This design was run with modified .lib files in place of the original ASAP7 PDK's. Gate delays, capacitances and power were changed (see the excerpt below), so these are not the results of the original ASAP7. The PDK's .lef, .gds and wire RC files are unchanged.

[config.mk]
export PLATFORM = asap7
export DESIGN_NAME = register_file_mp
export DESIGN_NICKNAME = d
export VERILOG_FILES = /design/src/rtl/register_file_mp.sv
export SDC_FILE = /design/constraint.sdc
export NUM_CORES = 2
export LEC_CHECK = 0
export BUFFER_PORTS_ARGS = -buffer_cell BUFx2_ASAP7_75t_R
export CAP_MARGIN = 20
export CORE_ASPECT_RATIO = 1.2
export CORE_UTILIZATION = 28
export CORNER = TC
export CTS_CLUSTER_SIZE = 20
export DETAILED_ROUTE_END_ITERATION = 8
export PLACE_DENSITY = 0.41
export RECOVER_POWER = 25
export REMOVE_ABC_BUFFERS = 1
export SLEW_MARGIN = 20
export SYNTH_ARGS = -nofsm -noshare
export SYNTH_HDL_FRONTEND = slang
export SYNTH_SLANG_ARGS = --single-unit
export TC_NLDM_LIB_FILES = /design/modified/asap7sc7p5t_AO_RVT_TT_nldm_211120.lib /design/modified/asap7sc7p5t_INVBUF_RVT_TT_nldm_220122.lib /design/modified/asap7sc7p5t_OA_RVT_TT_nldm_211120.lib /design/modified/asap7sc7p5t_SIMPLE_RVT_TT_nldm_211120.lib /design/modified/asap7sc7p5t_SEQ_RVT_TT_nldm_220123.lib
[constraint.sdc]
# times in ps, capacitances in fF
create_clock -name clk -period 8650 [get_ports clk]
set_input_delay 0 -clock clk [delete_from_list [all_inputs] [get_ports clk]]
set_output_delay 0 -clock clk [all_outputs]
set_load 1 [all_outputs]
[src/rtl/register_file_mp.sv]
// register_file_mp
//   Multi-read-port integer register file with a built-in scoreboard. It sits
//   between decode (reads and issue) and writeback (writes) of the core. Read
//   ports are registered, so data appears one cycle after the address. x0
//   always reads as zero. The stack pointer register resets to the stack top.
//   A busy bit per register records an outstanding write, so decode can stall
//   on RAW hazards.
//
//   Build option: define RF_BYPASS_EN to enable write-to-read forwarding.
//   Without it, a port reading the register being written in the same cycle
//   gets the old value and the old busy bit (read-before-write).
//
// Parameters
//   XLEN     data width
//   NREGS    register count (power of two, >= 2), AW = $clog2(NREGS)
//   NREAD    number of read ports (1..4)
//   SP_IDX   register loaded with SP_INIT on reset (0 < SP_IDX < NREGS)
//   SP_INIT  stack pointer reset value, truncated to XLEN
//
// Ports
//   clk         clock, rising edge
//   rst         asynchronous active-high reset
//   r_en        read enable shared by all ports
//   rs_addr     read addresses, port k at [k*AW +: AW]
//   rs_data     registered read data, port k at [k*XLEN +: XLEN]
//   rs_busy     registered busy flag of each read address
//   w_en        write enable
//   rd          write address
//   write_data  write data
//   iss_en      issue: mark iss_rd as pending
//   iss_rd      destination register of the issued instruction
//   flush       clear all busy bits
//   busy_vec    live scoreboard state, bit 0 always 0
module register_file_mp #(
  parameter int          XLEN    = 32,
  parameter int          NREGS   = 32,
  parameter int          NREAD   = 2,
  parameter int          SP_IDX  = 2,
  parameter logic [31:0] SP_INIT = 32'h80000FFC
) (
  input  logic                                clk,
  input  logic                                rst,
  input  logic                                r_en,
  input  logic [NREAD*$clog2(NREGS)-1:0]      rs_addr,
  output logic [NREAD*XLEN-1:0]               rs_data,
  output logic [NREAD-1:0]                    rs_busy,
  input  logic                                w_en,
  input  logic [$clog2(NREGS)-1:0]            rd,
  input  logic [XLEN-1:0]                     write_data,
  input  logic                                iss_en,
  input  logic [$clog2(NREGS)-1:0]            iss_rd,
  input  logic                                flush,
  output logic [NREGS-1:0]                    busy_vec
);

  localparam int AW = $clog2(NREGS);
  localparam logic [XLEN-1:0] SP_RST = XLEN'(SP_INIT);

  generate
    if ((NREGS < 2) || ((1 << AW) != NREGS))
      $error("register_file_mp: NREGS must be a power of two >= 2");
    if ((NREAD < 1) || (NREAD > 4))
      $error("register_file_mp: NREAD must be 1..4");
    if ((SP_IDX <= 0) || (SP_IDX >= NREGS))
      $error("register_file_mp: SP_IDX must satisfy 0 < SP_IDX < NREGS");
  endgenerate

  logic [XLEN-1:0]       regs [NREGS];
  logic [NREGS-1:0]      busy;
  logic [NREGS-1:0]      busy_next;
  logic [NREAD*XLEN-1:0] rs_data_next;
  logic [NREAD-1:0]      rs_busy_next;
  logic [AW-1:0]         port_addr;

  logic write_hit;
  assign write_hit = w_en && (rd != '0);

  // Register storage. x0 is never written, so it stays at its reset value of 0.
  always_ff @(posedge clk or posedge rst) begin
    if (rst) begin
      for (int i = 0; i < NREGS; i++)
        regs[i] <= (i == SP_IDX) ? SP_RST : '0;
    end else if (write_hit) begin
      regs[rd] <= write_data;
    end
  end

  // Scoreboard next state. A clear and a set of the same index in one cycle
  // means a new producer has issued, so the set is applied last and wins.
  // Flush overrides everything.
  always_comb begin
    busy_next = busy;
    if (write_hit)
      busy_next[rd] = 1'b0;
    if (iss_en && (iss_rd != '0))
      busy_next[iss_rd] = 1'b1;
    if (flush)
      busy_next = '0;
    busy_next[0] = 1'b0;
  end

  always_ff @(posedge clk or posedge rst) begin
    if (rst)
      busy <= '0;
    else
      busy <= busy_next;
  end

  assign busy_vec = busy;

  // Read ports. When r_en is low the outputs hold their values. With
  // forwarding enabled, a port that reads the register being written takes
  // write_data and the post-writeback busy bit. That bit is 1 only if the
  // register was re-issued in the same cycle. Other reads see the pre-edge
  // state, so an issue in the same cycle is not yet visible.
  always_comb begin
    rs_data_next = rs_data;
    rs_busy_next = rs_busy;
    port_addr    = '0;
    if (r_en) begin
      for (int k = 0; k < NREAD; k++) begin
        port_addr = rs_addr[k*AW +: AW];
        if (port_addr == '0) begin
          rs_data_next[k*XLEN +: XLEN] = '0;
          rs_busy_next[k]              = 1'b0;
        end
`ifdef RF_BYPASS_EN
        else if (write_hit && (rd == port_addr)) begin
          rs_data_next[k*XLEN +: XLEN] = write_data;
          rs_busy_next[k]              = busy_next[port_addr];
        end
`endif
        else begin
          rs_data_next[k*XLEN +: XLEN] = regs[port_addr];
          rs_busy_next[k]              = busy[port_addr];
        end
      end
    end
  end

  always_ff @(posedge clk or posedge rst) begin
    if (rst) begin
      rs_data <= '0;
      rs_busy <= '0;
    end else begin
      rs_data <= rs_data_next;
      rs_busy <= rs_busy_next;
    end
  end

endmodule

[asap7_excerpts/config.mk]
# Excerpt of asap7/config.mk
# The design's config.mk overrides what is set with ?=.
export DONT_USE_CELLS          = *x1p*_ASAP7* *xp*_ASAP7*
export DONT_USE_CELLS          += SDF* ICG*
export IO_PLACER_H             ?= M4
export IO_PLACER_V             ?= M5
export MIN_ROUTING_LAYER       ?= M2
export MIN_CLK_ROUTING_LAYER   ?= M4
export MAX_ROUTING_LAYER       ?= M7
[asap7_excerpts/tech.lef]
# Excerpt of asap7/lef/asap7_tech_1x_201209.lef
LAYER M2
  TYPE ROUTING ;
  DIRECTION HORIZONTAL ;
  WIDTH 0.018 ;
  PITCH 0.045 0.036 ;
END M2
LAYER M3
  TYPE ROUTING ;
  DIRECTION VERTICAL ;
  PITCH 0.036 ;
  WIDTH 0.018 ;
END M3
LAYER M4
  TYPE ROUTING ;
  DIRECTION HORIZONTAL ;
  PITCH 0.048 ;
  WIDTH 0.024 ;
END M4
LAYER M5
  TYPE ROUTING ;
  DIRECTION VERTICAL ;
  PITCH 0.048 ;
  WIDTH 0.024 ;
END M5
LAYER M6
  TYPE ROUTING ;
  DIRECTION HORIZONTAL ;
  PITCH 0.064 ;
  WIDTH 0.032 ;
END M6
LAYER M7
  TYPE ROUTING ;
  DIRECTION VERTICAL ;
  PITCH 0.064 ;
  WIDTH 0.032 ;
  TYPE ROUTING ;
  DIRECTION VERTICAL ;
END M7
# Excerpt of asap7/lef/asap7sc7p5t_28_R_1x_220121a.lef
SITE asap7sc7p5t
  CLASS CORE ;
  SIZE 0.054 BY 0.270 ;
END asap7sc7p5t
[asap7_excerpts/setRC.tcl]
# Excerpt of asap7/setRC.tcl
# kohm/um and fF/um, for estimates until the routed wires are extracted.
set_layer_rc -layer M2 -resistance 4.62311E-02 -capacitance 1.84542E-01
set_layer_rc -layer M3 -resistance 3.63251E-02 -capacitance 1.53955E-01
set_layer_rc -layer M4 -resistance 2.03083E-02 -capacitance 1.89434E-01
set_layer_rc -layer M5 -resistance 1.93005E-02 -capacitance 1.71593E-01
set_layer_rc -layer M6 -resistance 1.18619E-02 -capacitance 1.76146E-01
set_layer_rc -layer M7 -resistance 1.25311E-02 -capacitance 1.47030E-01
set_wire_rc -signal -resistance 3.23151E-02 -capacitance 1.73323E-01
set_wire_rc -clock -resistance 5.13971E-02 -capacitance 1.44549E-01
[asap7_excerpts/modified/cells.lib]
/* modified .lib (not the original values) */
/* Excerpt of the modified library that the flow read. Cells: for some kinds of gate, the type with
   the most total area after synthesis. It also covers part of the worst setup path after synthesis.
   Some of that path's arcs have their delay table, with only the index points near the path's slews
   and loads. Of an arc's conditions, only those that set its delay on the path are kept. Further
   tables are examples, with their first few index points only. All files have the units and
   conditions of the first. Everything else is left out. */
/* /design/modified/asap7sc7p5t_AO_RVT_TT_nldm_211120.lib (modified) */
library (asap7sc7p5t_AO_RVT_TT_nldm_211120) {
  delay_model : table_lookup;
  capacitive_load_unit (1,ff);
  leakage_power_unit : "1pW";
  time_unit : "1ps";
  voltage_unit : "1V";
  input_threshold_pct_fall : 50;
  input_threshold_pct_rise : 50;
  nom_voltage : 0.7;
  output_threshold_pct_fall : 50;
  output_threshold_pct_rise : 50;
  slew_lower_threshold_pct_fall : 10;
  slew_lower_threshold_pct_rise : 10;
  slew_upper_threshold_pct_fall : 90;
  slew_upper_threshold_pct_rise : 90;
  lu_table_template (delay_template_7x7_x1) {
    variable_1 : input_net_transition;
    variable_2 : total_output_net_capacitance;
  }
  cell (AO21x1_ASAP7_75t_R) {
    area : 0.08748;
    leakage_power () {
      value : 50.9599;
    }
    pin (Y) {
      direction : output;
      function : "(A1 * A2) + (B)";
      timing () {
        related_pin : "A1";
        timing_sense : positive_unate;
        timing_type : combinational;
        cell_rise (delay_template_7x7_x1) {
          index_1 ("5, 10, 20");
          index_2 ("0.72, 1.44");
          values ( \
            "15.3139, 18.3197", \
            "16.3315, 19.3358", \
            "18.2006, 21.2081" \
          );
        }
      }
    }
    pin (A1) {
      direction : input;
      capacitance : 0.528224;
    }
    pin (A2) {
      direction : input;
      capacitance : 0.541519;
    }
    pin (B) {
      direction : input;
      capacitance : 0.5422;
    }
  }
}
/* /design/modified/asap7sc7p5t_INVBUF_RVT_TT_nldm_220122.lib (modified) */
library (asap7sc7p5t_INVBUF_RVT_TT_nldm_211120) {
  lu_table_template (delay_template_7x7_x1) {
    variable_1 : input_net_transition;
    variable_2 : total_output_net_capacitance;
  }
  cell (BUFx2_ASAP7_75t_R) {
    area : 0.0729;
    leakage_power () {
      value : 50.4776;
    }
    pin (Y) {
      direction : output;
      function : "A";
      timing () {
        related_pin : "A";
        timing_sense : positive_unate;
        timing_type : combinational;
        cell_fall (delay_template_7x7_x1) {
          index_1 ("10, 20");
          index_2 ("1.44, 2.88");
          values ( \
            "22.3713, 25.7794", \
            "26.4561, 29.7692" \
          );
        }
      }
    }
    pin (A) {
      direction : input;
      capacitance : 0.400709;
    }
  }
  cell (INVx1_ASAP7_75t_R) {
    area : 0.04374;
    leakage_power () {
      value : 39.9039;
    }
    pin (Y) {
      direction : output;
      function : "!A";
      timing () {
        related_pin : "A";
        timing_sense : negative_unate;
        timing_type : combinational;
        cell_rise (delay_template_7x7_x1) {
          index_1 ("5, 10, 20");
          index_2 ("0.72, 1.44, 2.88");
          values ( \
            "10.1535, 14.4666, 22.896", \
            "12.7881, 17.0754, 25.45", \
            "17.042, 22.4448, 31.112" \
          );
        }
      }
    }
    pin (A) {
      direction : input;
      capacitance : 0.458747;
    }
  }
}
/* /design/modified/asap7sc7p5t_OA_RVT_TT_nldm_211120.lib (modified) */
library (asap7sc7p5t_OA_RVT_TT_nldm_211120) {
  lu_table_template (delay_template_7x7_x1) {
    variable_1 : input_net_transition;
    variable_2 : total_output_net_capacitance;
  }
  power_lut_template (power_template_7x7_x1) {
    variable_1 : input_transition_time;
    variable_2 : total_output_net_capacitance;
  }
  cell (OA211x2_ASAP7_75t_R) {
    area : 0.11664;
    pin (Y) {
      direction : output;
      function : "(A1 * B * C) + (A2 * B * C)";
      timing () {
        related_pin : "B";
        timing_sense : positive_unate;
        timing_type : combinational;
        when : "(A1 * A2 * C)";
        cell_fall (delay_template_7x7_x1) {
          index_1 ("10, 20, 40");
          index_2 ("1.44, 2.88");
          values ( \
            "56.7265, 62.9523", \
            "61.8091, 68.0049", \
            "73.5008, 79.6146" \
          );
        }
      }
    }
    pin (A1) {
      direction : input;
      capacitance : 0.449045;
    }
    pin (A2) {
      direction : input;
      capacitance : 0.475555;
    }
    pin (B) {
      direction : input;
      capacitance : 0.362307;
    }
    pin (C) {
      direction : input;
      capacitance : 0.372098;
    }
  }
  cell (OA21x2_ASAP7_75t_R) {
    area : 0.10206;
    leakage_power () {
      value : 80.0199;
    }
    pin (Y) {
      direction : output;
      function : "(A1 * B) + (A2 * B)";
      internal_power () {
        related_pin : "B";
        when : "(!A1 * A2)";
        rise_power (power_template_7x7_x1) {
          index_1 ("5, 10");
          index_2 ("1.44, 2.88, 5.76");
          values ( \
            "0.121859, 0.127747, 0.133722", \
            "0.119261, 0.124972, 0.131099" \
          );
        }
      }
    }
    pin (A1) {
      direction : input;
      capacitance : 0.510309;
    }
    pin (A2) {
      direction : input;
      capacitance : 0.5381;
    }
    pin (B) {
      direction : input;
      capacitance : 0.526842;
    }
  }
}
/* /design/modified/asap7sc7p5t_SIMPLE_RVT_TT_nldm_211120.lib (modified) */
library (asap7sc7p5t_SIMPLE_RVT_TT_nldm_211120) {
  lu_table_template (delay_template_7x7_x1) {
    variable_1 : input_net_transition;
    variable_2 : total_output_net_capacitance;
  }
  power_lut_template (power_template_7x7_x1) {
    variable_1 : input_transition_time;
    variable_2 : total_output_net_capacitance;
  }
  cell (AND2x2_ASAP7_75t_R) {
    area : 0.08748;
    leakage_power () {
      value : 80.8844;
    }
    pin (Y) {
      direction : output;
      function : "(A * B)";
      timing () {
        related_pin : "A";
        timing_sense : positive_unate;
        timing_type : combinational;
        cell_rise (delay_template_7x7_x1) {
          index_1 ("5, 10");
          index_2 ("1.44, 2.88");
          values ( \
            "19.2292, 22.775", \
            "20.4278, 23.963" \
          );
        }
      }
    }
    pin (A) {
      direction : input;
      capacitance : 0.483326;
    }
    pin (B) {
      direction : input;
      capacitance : 0.526322;
    }
  }
  cell (NAND2x1_ASAP7_75t_R) {
    area : 0.08748;
    leakage_power () {
      value : 70.2513;
    }
    pin (Y) {
      direction : output;
      function : "(!A) + (!B)";
      timing () {
        related_pin : "A";
        timing_sense : negative_unate;
        timing_type : combinational;
        cell_fall (delay_template_7x7_x1) {
          index_1 ("20, 40, 80");
          index_2 ("0.72, 1.44");
          values ( \
            "12.0195, 14.8492", \
            "14.9413, 18.4293", \
            "18.4023, 23.1796" \
          );
        }
      }
      internal_power () {
        related_pin : "B";
        rise_power (power_template_7x7_x1) {
          index_1 ("5, 10, 20");
          index_2 ("0.72, 1.44");
          values ( \
            "0.16675, 0.173383", \
            "0.16019, 0.165387", \
            "0.1537, 0.157654" \
          );
        }
      }
    }
    pin (A) {
      direction : input;
      capacitance : 0.960478;
    }
    pin (B) {
      direction : input;
      capacitance : 0.960621;
    }
  }
  cell (NOR2x1_ASAP7_75t_R) {
    area : 0.08748;
    leakage_power () {
      value : 35.287;
    }
    pin (Y) {
      direction : output;
      function : "(!A * !B)";
      timing () {
        related_pin : "A";
        timing_sense : negative_unate;
        timing_type : combinational;
        cell_rise (delay_template_7x7_x1) {
          index_1 ("5, 10, 20");
          index_2 ("0.72, 1.44");
          values ( \
            "13.0096, 16.9424", \
            "15.1173, 19.0811", \
            "18.4636, 22.8743" \
          );
        }
      }
    }
    pin (A) {
      direction : input;
      capacitance : 0.971319;
    }
    pin (B) {
      direction : input;
      capacitance : 0.986665;
    }
  }
  cell (OR3x1_ASAP7_75t_R) {
    area : 0.08748;
    leakage_power () {
      value : 71.1263;
    }
    pin (Y) {
      direction : output;
      function : "(A) + (B) + (C)";
    }
    pin (A) {
      direction : input;
      capacitance : 0.573764;
    }
    pin (B) {
      direction : input;
      capacitance : 0.53647;
    }
    pin (C) {
      direction : input;
      capacitance : 0.536748;
    }
  }
  cell (OR4x1_ASAP7_75t_R) {
    area : 0.10206;
    pin (Y) {
      direction : output;
      function : "(A) + (B) + (C) + (D)";
      timing () {
        related_pin : "C";
        timing_sense : positive_unate;
        timing_type : combinational;
        cell_fall (delay_template_7x7_x1) {
          index_1 ("5, 10, 20, 40");
          index_2 ("0.72, 1.44");
          values ( \
            "59.7153, 66.4614", \
            "61.4567, 68.214", \
            "64.8125, 71.5951", \
            "71.2173, 77.9782" \
          );
        }
      }
    }
    pin (A) {
      direction : input;
      capacitance : 0.57829;
    }
    pin (B) {
      direction : input;
      capacitance : 0.535299;
    }
    pin (C) {
      direction : input;
      capacitance : 0.531344;
    }
    pin (D) {
      direction : input;
      capacitance : 0.550215;
    }
  }
  cell (TIEHIx1_ASAP7_75t_R) {
    area : 0.04374;
    leakage_power () {
      value : 0.377038;
    }
    pin (H) {
      direction : output;
      function : "1";
    }
  }
}
/* /design/modified/asap7sc7p5t_SEQ_RVT_TT_nldm_220123.lib (modified) */
library (asap7sc7p5t_SEQ_RVT_TT_nldm_220123) {
  lu_table_template (delay_template_7x7) {
    variable_1 : input_net_transition;
    variable_2 : total_output_net_capacitance;
  }
  power_lut_template (passive_power_template_7x1) {
    variable_1 : input_transition_time;
  }
  cell (DFFASRHQNx1_ASAP7_75t_R) {
    area : 0.37908;
    leakage_power () {
      value : 135.621;
    }
    pin (QN) {
      direction : output;
      function : "IQN";
      timing () {
        related_pin : "CLK";
        timing_sense : non_unate;
        timing_type : rising_edge;
        cell_rise (delay_template_7x7) {
          index_1 ("5, 10");
          index_2 ("2.88, 5.76");
          values ( \
            "70.2017, 85.4374", \
            "72.0688, 87.3055" \
          );
        }
      }
    }
    pin (CLK) {
      direction : input;
      capacitance : 0.374948;
      internal_power () {
        when : "(!D * !RESETN * !SETN * !QN)";
        rise_power (passive_power_template_7x1) {
          index_1 ("5, 10, 20");
          values ( \
            "0.226962, 0.224492, 0.220344" \
          );
        }
      }
    }
    pin (D) {
      direction : input;
      capacitance : 0.45496;
    }
    pin (RESETN) {
      direction : input;
      capacitance : 0.59923;
    }
    pin (SETN) {
      direction : input;
      capacitance : 0.874355;
    }
    ff (IQN,IQNN) {
      clear : "!SETN";
      clocked_on : "CLK";
      next_state : "!D";
      preset : "!RESETN";
    }
  }
}
# results with the modified .lib
; ---- The excerpt's cells in the synthesized netlist
[synth_cells_by_type]
columns = cell, count, total_area_um2
row1 = DFFASRHQNx1, 1089, 412.818
row2 = OA21x2, 1059, 108.082
row3 = NAND2x1, 1216, 106.376
row4 = OA211x2, 788, 91.912
row5 = AO21x1, 903, 78.994
row6 = BUFx2, 786, 57.299
row7 = INVx1, 688, 30.093
row8 = OR3x1, 244, 21.345
row9 = AND2x2, 242, 21.170
row10 = NOR2x1, 126, 11.022
row11 = OR4x1, 18, 1.837
row12 = TIEHIx1, 1, 0.044
row13 = other types (22), 446, 58.422
row14 = total, 7606, 999.415

; ---- Worst setup path after synthesis, arc by arc
; Ideal clock, no wire load.
[synth_launch]
path_type = register to register
launch_clk_at_ps = 0.0
[synth_arcs]
columns = cell, arc, edges, in_slew_ps, output_load_fF, arc_delay_ps, t_out_ps
row1 = DFFASRHQNx1, CLK to QN, rise to rise, 0.0, 2.88, 68.3, 68.3
row2 = NAND2x1, A to Y, rise to fall, 42.5, 0.36, 13.4, 81.7
row3 = OA211x2, C to Y, fall to fall, 12.2, 0.54, 56.7, 138.5
row4 = OR3x1, C to Y, fall to fall, 19.2, 0.36, 48.5, 186.9
row5 = OA211x2, B to Y, fall to fall, 16.0, 0.53, 55.9, 242.8
row6 = OR4x1, C to Y, fall to fall, 19.2, 0.36, 61.2, 304.0
row7 = OA211x2, C to Y, fall to fall, 19.3, 0.40, 59.9, 363.9
row8 = BUFx2, A to Y, fall to fall, 18.5, 0.45, 23.6, 387.5
[synth_path_end]
t_arrival_ps = 387.5
t_required_ps = 8641.3
path_slack_ps = 8253.9

# results with the modified .lib
==> metrics.md <==
| Metric | Value |
|---|---|
| Ys Warns | 1 |
| GPL Wtd Cong | around 0.56 |
| FILL cells | 16900 |
| CTS Buf Count | between 80 and 90 |
| I/O pin count | between 150 and 200 |
| Clk slew on worst S/H paths | approximately 15 ps |
| Worst-path cell chain | BUFx2, BUFx2, BUFx2, BUFx2, BUFx2, BUFx2, INVx1, BUFx2, BUFx2, BUFx3, BUFx6f, BUFx3 |
| GRT Overall Usage | about an eighth |
| Clock Path Buffers | 3 |
| Core area | approximately 3600 um2 |
| Initial DRC count | just over 2000 |
| CP peak stage delay | roughly 140 ps |
| Area Overhead vs Synth | 9.29% |
| Period minus WS final | roughly 660 ps |
| Vias in the first global route | a little under 70000 |
| H-Tree Level Count | 3 |
| Overflow after GRT | 0 |
| Tightest Pin Transition | approximately 470 ps |
| Initial DRT Pass Iterations | 4 |
| Worst-path fanout max | 79 |
| Top delay family on crit path | buffers and inverters |
| Dpl cells | approximately 8900 |
| First-pass GRT wire length | ~53000 um |
| Unrepaired setup endpoints after global routing | false |
| Area occupied by multi-input gates | 493 um2 |
| #FFs+latches synth | roughly 1100 |
| Clk_skew | ~12 ps |
| Yosys cell types | 34 |
| Clk Latency, worst-skew pair | around 110 ps |
| Ant. Diodes | 0 |
| Initial Util | ~28% |
| VDD IR max | between 150 and 200 uV |
| Synth Cell Area | 999 um2 |
| Slew HR | -46.7% |
| CTS tree | built |
| Hold Path Class | primary input to register |
| Final hold vios | 0 |
| FF+latch area | approximately 410 um2 |
| Post-Synthesis Cells | between 7000 and 8000 |
| Slew Limit Fails | approximately 230 |
| CP startpoint kind | primary input |
| Clock Root Buffer | BUFx16f |
| Seq/Total Area, Yosys | between 40% and 50% |
| PortBufs | 154 |
| WL final | a little under 40000 um |
| Share of layout cells above drive strength 1 | about a third |
| Post-CTS Resized | 0 |
| Max Fclk | approximately 1500 MHz |
| Max Cap Viol | 0 |
| Antenna viol nets, final | 0 |
| Routed length per instance | approximately 4.3 um |
| Die Wd | around 57 um |
| Status | complete, but fails checks |
| Slowest CP cell | BUFx2 |
| HPWL Detailed | ~22000 um |
| Tot Pwr | about 440 uW |
| CP endpoint kind | async pin |
| Die Span Y | 67.4 um |
| Via count | 82900 |
| CP Buf/Inv Count | 12 |
| Critical Path RT | roughly 8800 ps |
| Final period util | 7.59% |
| Syn avg cell area | around 0.13 um2 |
| CTS sink cnt | about 1100 |
| # setup viols final | 0 |
| Pin count of the biggest net entering global routing | 100 |
| Finished Core Util | 30.7% |
| Most used cell, CP | BUFx2 |
| # rows | between 200 and 250 |
| Post-CTS Setup Bufs | 0 |
| Worst EP arrival | ~780 ps |
| Die area | roughly 3800 um2 |
| Setup_tns | 0 ps |
| Post-DR vias/cell | between 8 and 9 |
| Failing checks | slew limit |
| Nets | approximately 8500 |
| Finished Layout Cells | 9219 |
| Critical path class | primary input to async pin |
| Leakage | roughly 0.37 uW |
| Number of remaining DRC errors | 0 |
| Power density over the cells | about 400 nW/um2 |
Yosys cell counts (all sizes together):
cell type,number,area [um2]
AND2,242,21.2
AND3,40,3.50
AND4,4,0.408
AO21,903,79.0
AO22,9,1.18
AO221,63,9.19
AO32,53,6.18
AOI21,3,0.350
AOI211,1,0.175
AOI22,58,8.46
AOI221,44,8.98
BUF,849,63.6
DFFASRHQN,1089,413
INV,690,30.2
NAND2,1216,106
NOR2,126,11.0
OA21,1059,108
OA211,788,91.9
OA22,1,0.146
OA33,52,7.58
OAI21,39,4.55
OR2,10,0.875
OR3,244,21.3
OR4,18,1.84
OR5,3,0.350
TIEHI,1,0.0437
TIELO,1,0.0437
through the flow:
stage          area (um2)  setup slack (ps)  hold WS (ps)
3_5_place_dp         1040              7947          49.5
2_1_floorplan         983              3629         -1.48
6_report             1090              7994          22.1
5_1_grt              1090              7956          14.2
4_1_cts              1090              8071        0.0810
3_3_place_gp         1040              7946          47.8
state kept, by name, summed over array words and instances (netlist names):
signal / cells
rs_data: 64
regs: 992
rs_busy: 2
busy_vec: 31
final timing paths:
path | to | startpoint | slack [ps] | cells after the start
min reg2reg | regs[792]$_DFFE_PP0P_ | regs[792]$_DFFE_PP0P_ | 70 | 1
max in group clk | rs_data[48]$_DFFE_PP0P_ | rs_addr[8] | 8041 | 8
max | regs[87]$_DFFE_PP0P_ | rst | 7994 | 12
min in group asynchronous | regs[267]$_DFFE_PP0P_ | rst | 78 | 8
min | regs[433]$_DFFE_PP0P_ | write_data[17] | 22 | 4
max reg2reg | rs_data[32]$_DFFE_PP0P_ | regs[544]$_DFFE_PP0P_ | 8225 | 6
placed cells by master, fill, tap and decap left out, drive strengths merged, types with 4 or more instances in the layout:
cell type  netlist  final
DFFASRHQN     1089   1089
AO221           63     63
AND3            40     40
OR4             18     18
AO22             9      9
OAI21           39     39
AOI22           58     58
AO32            53     53
AO21           903    903
OR2             10     10
BUF            849    619
TIEHI            1   1089
INV            690    715
OA211          788    788
NOR2           126    126
AND4             4      4
NAND2         1216   1216
AND2           242    242
OR3            244    244
OA21          1059   1059
AOI221          44     44
OA33            52     52
cell type report:
cell class | instances | area share (%)
well taps | 728 | 1.94
clock buffers | 117 | 3.80
clock inverters | 27 | 0.242
inverters | 690 | 2.81
tie cells | 1090 | 4.36
flip-flops and latches | 1089 | 37.8
repair buffers | 502 | 3.94
multi-input cells | 4976 | 45.1
cell families (layout without fill, tap and decap cells):
kind of cell | count (synthesis) | after routing | share of synthesized area (%)
AOI/OAI and AO/OA | 3073 | 3073 | 32.6
buffers and inverters | 1539 | 1336 | 9.39
DFF | 1089 | 1089 | 41.3
other | 2 | 1090 | 0.00875
and+or+nand+nor | 1903 | 1903 | 16.7
repair_timing:
action,in CTS,in global routing
endpoints found under the hold margin,1092,0
hold buffers,150,0
setup endpoints to repair,0,0
metal layers:
| layer | vias to the layer above | global-route usage (%) | wire, um |
|---|---|---|---|
| M2 | 50500 | 27.7 | 15300 |
| M3 | 5383 | 25.7 | 20000 |
| M7 | - | 0 | 0 |
| M4 | 395 | 2.40 | 3320 |
| M1 | 26600 | - | - |
| M5 | 4 | 1.40 | 641 |
| M6 | 0 | 0 | 0 |
worst min-delay path: stages:
cell and delay [ps]:
BUFx2 17, BUFx2 19, BUFx2 49, OA21x2 59
power by group:
part	internal, uW	switching, uW
Sequential	148	22.6
Combinational	63.9	66.0
Clock	80.0	54.1
Total	292	143
No activity file was read; power rests on OpenSTA's default activity.
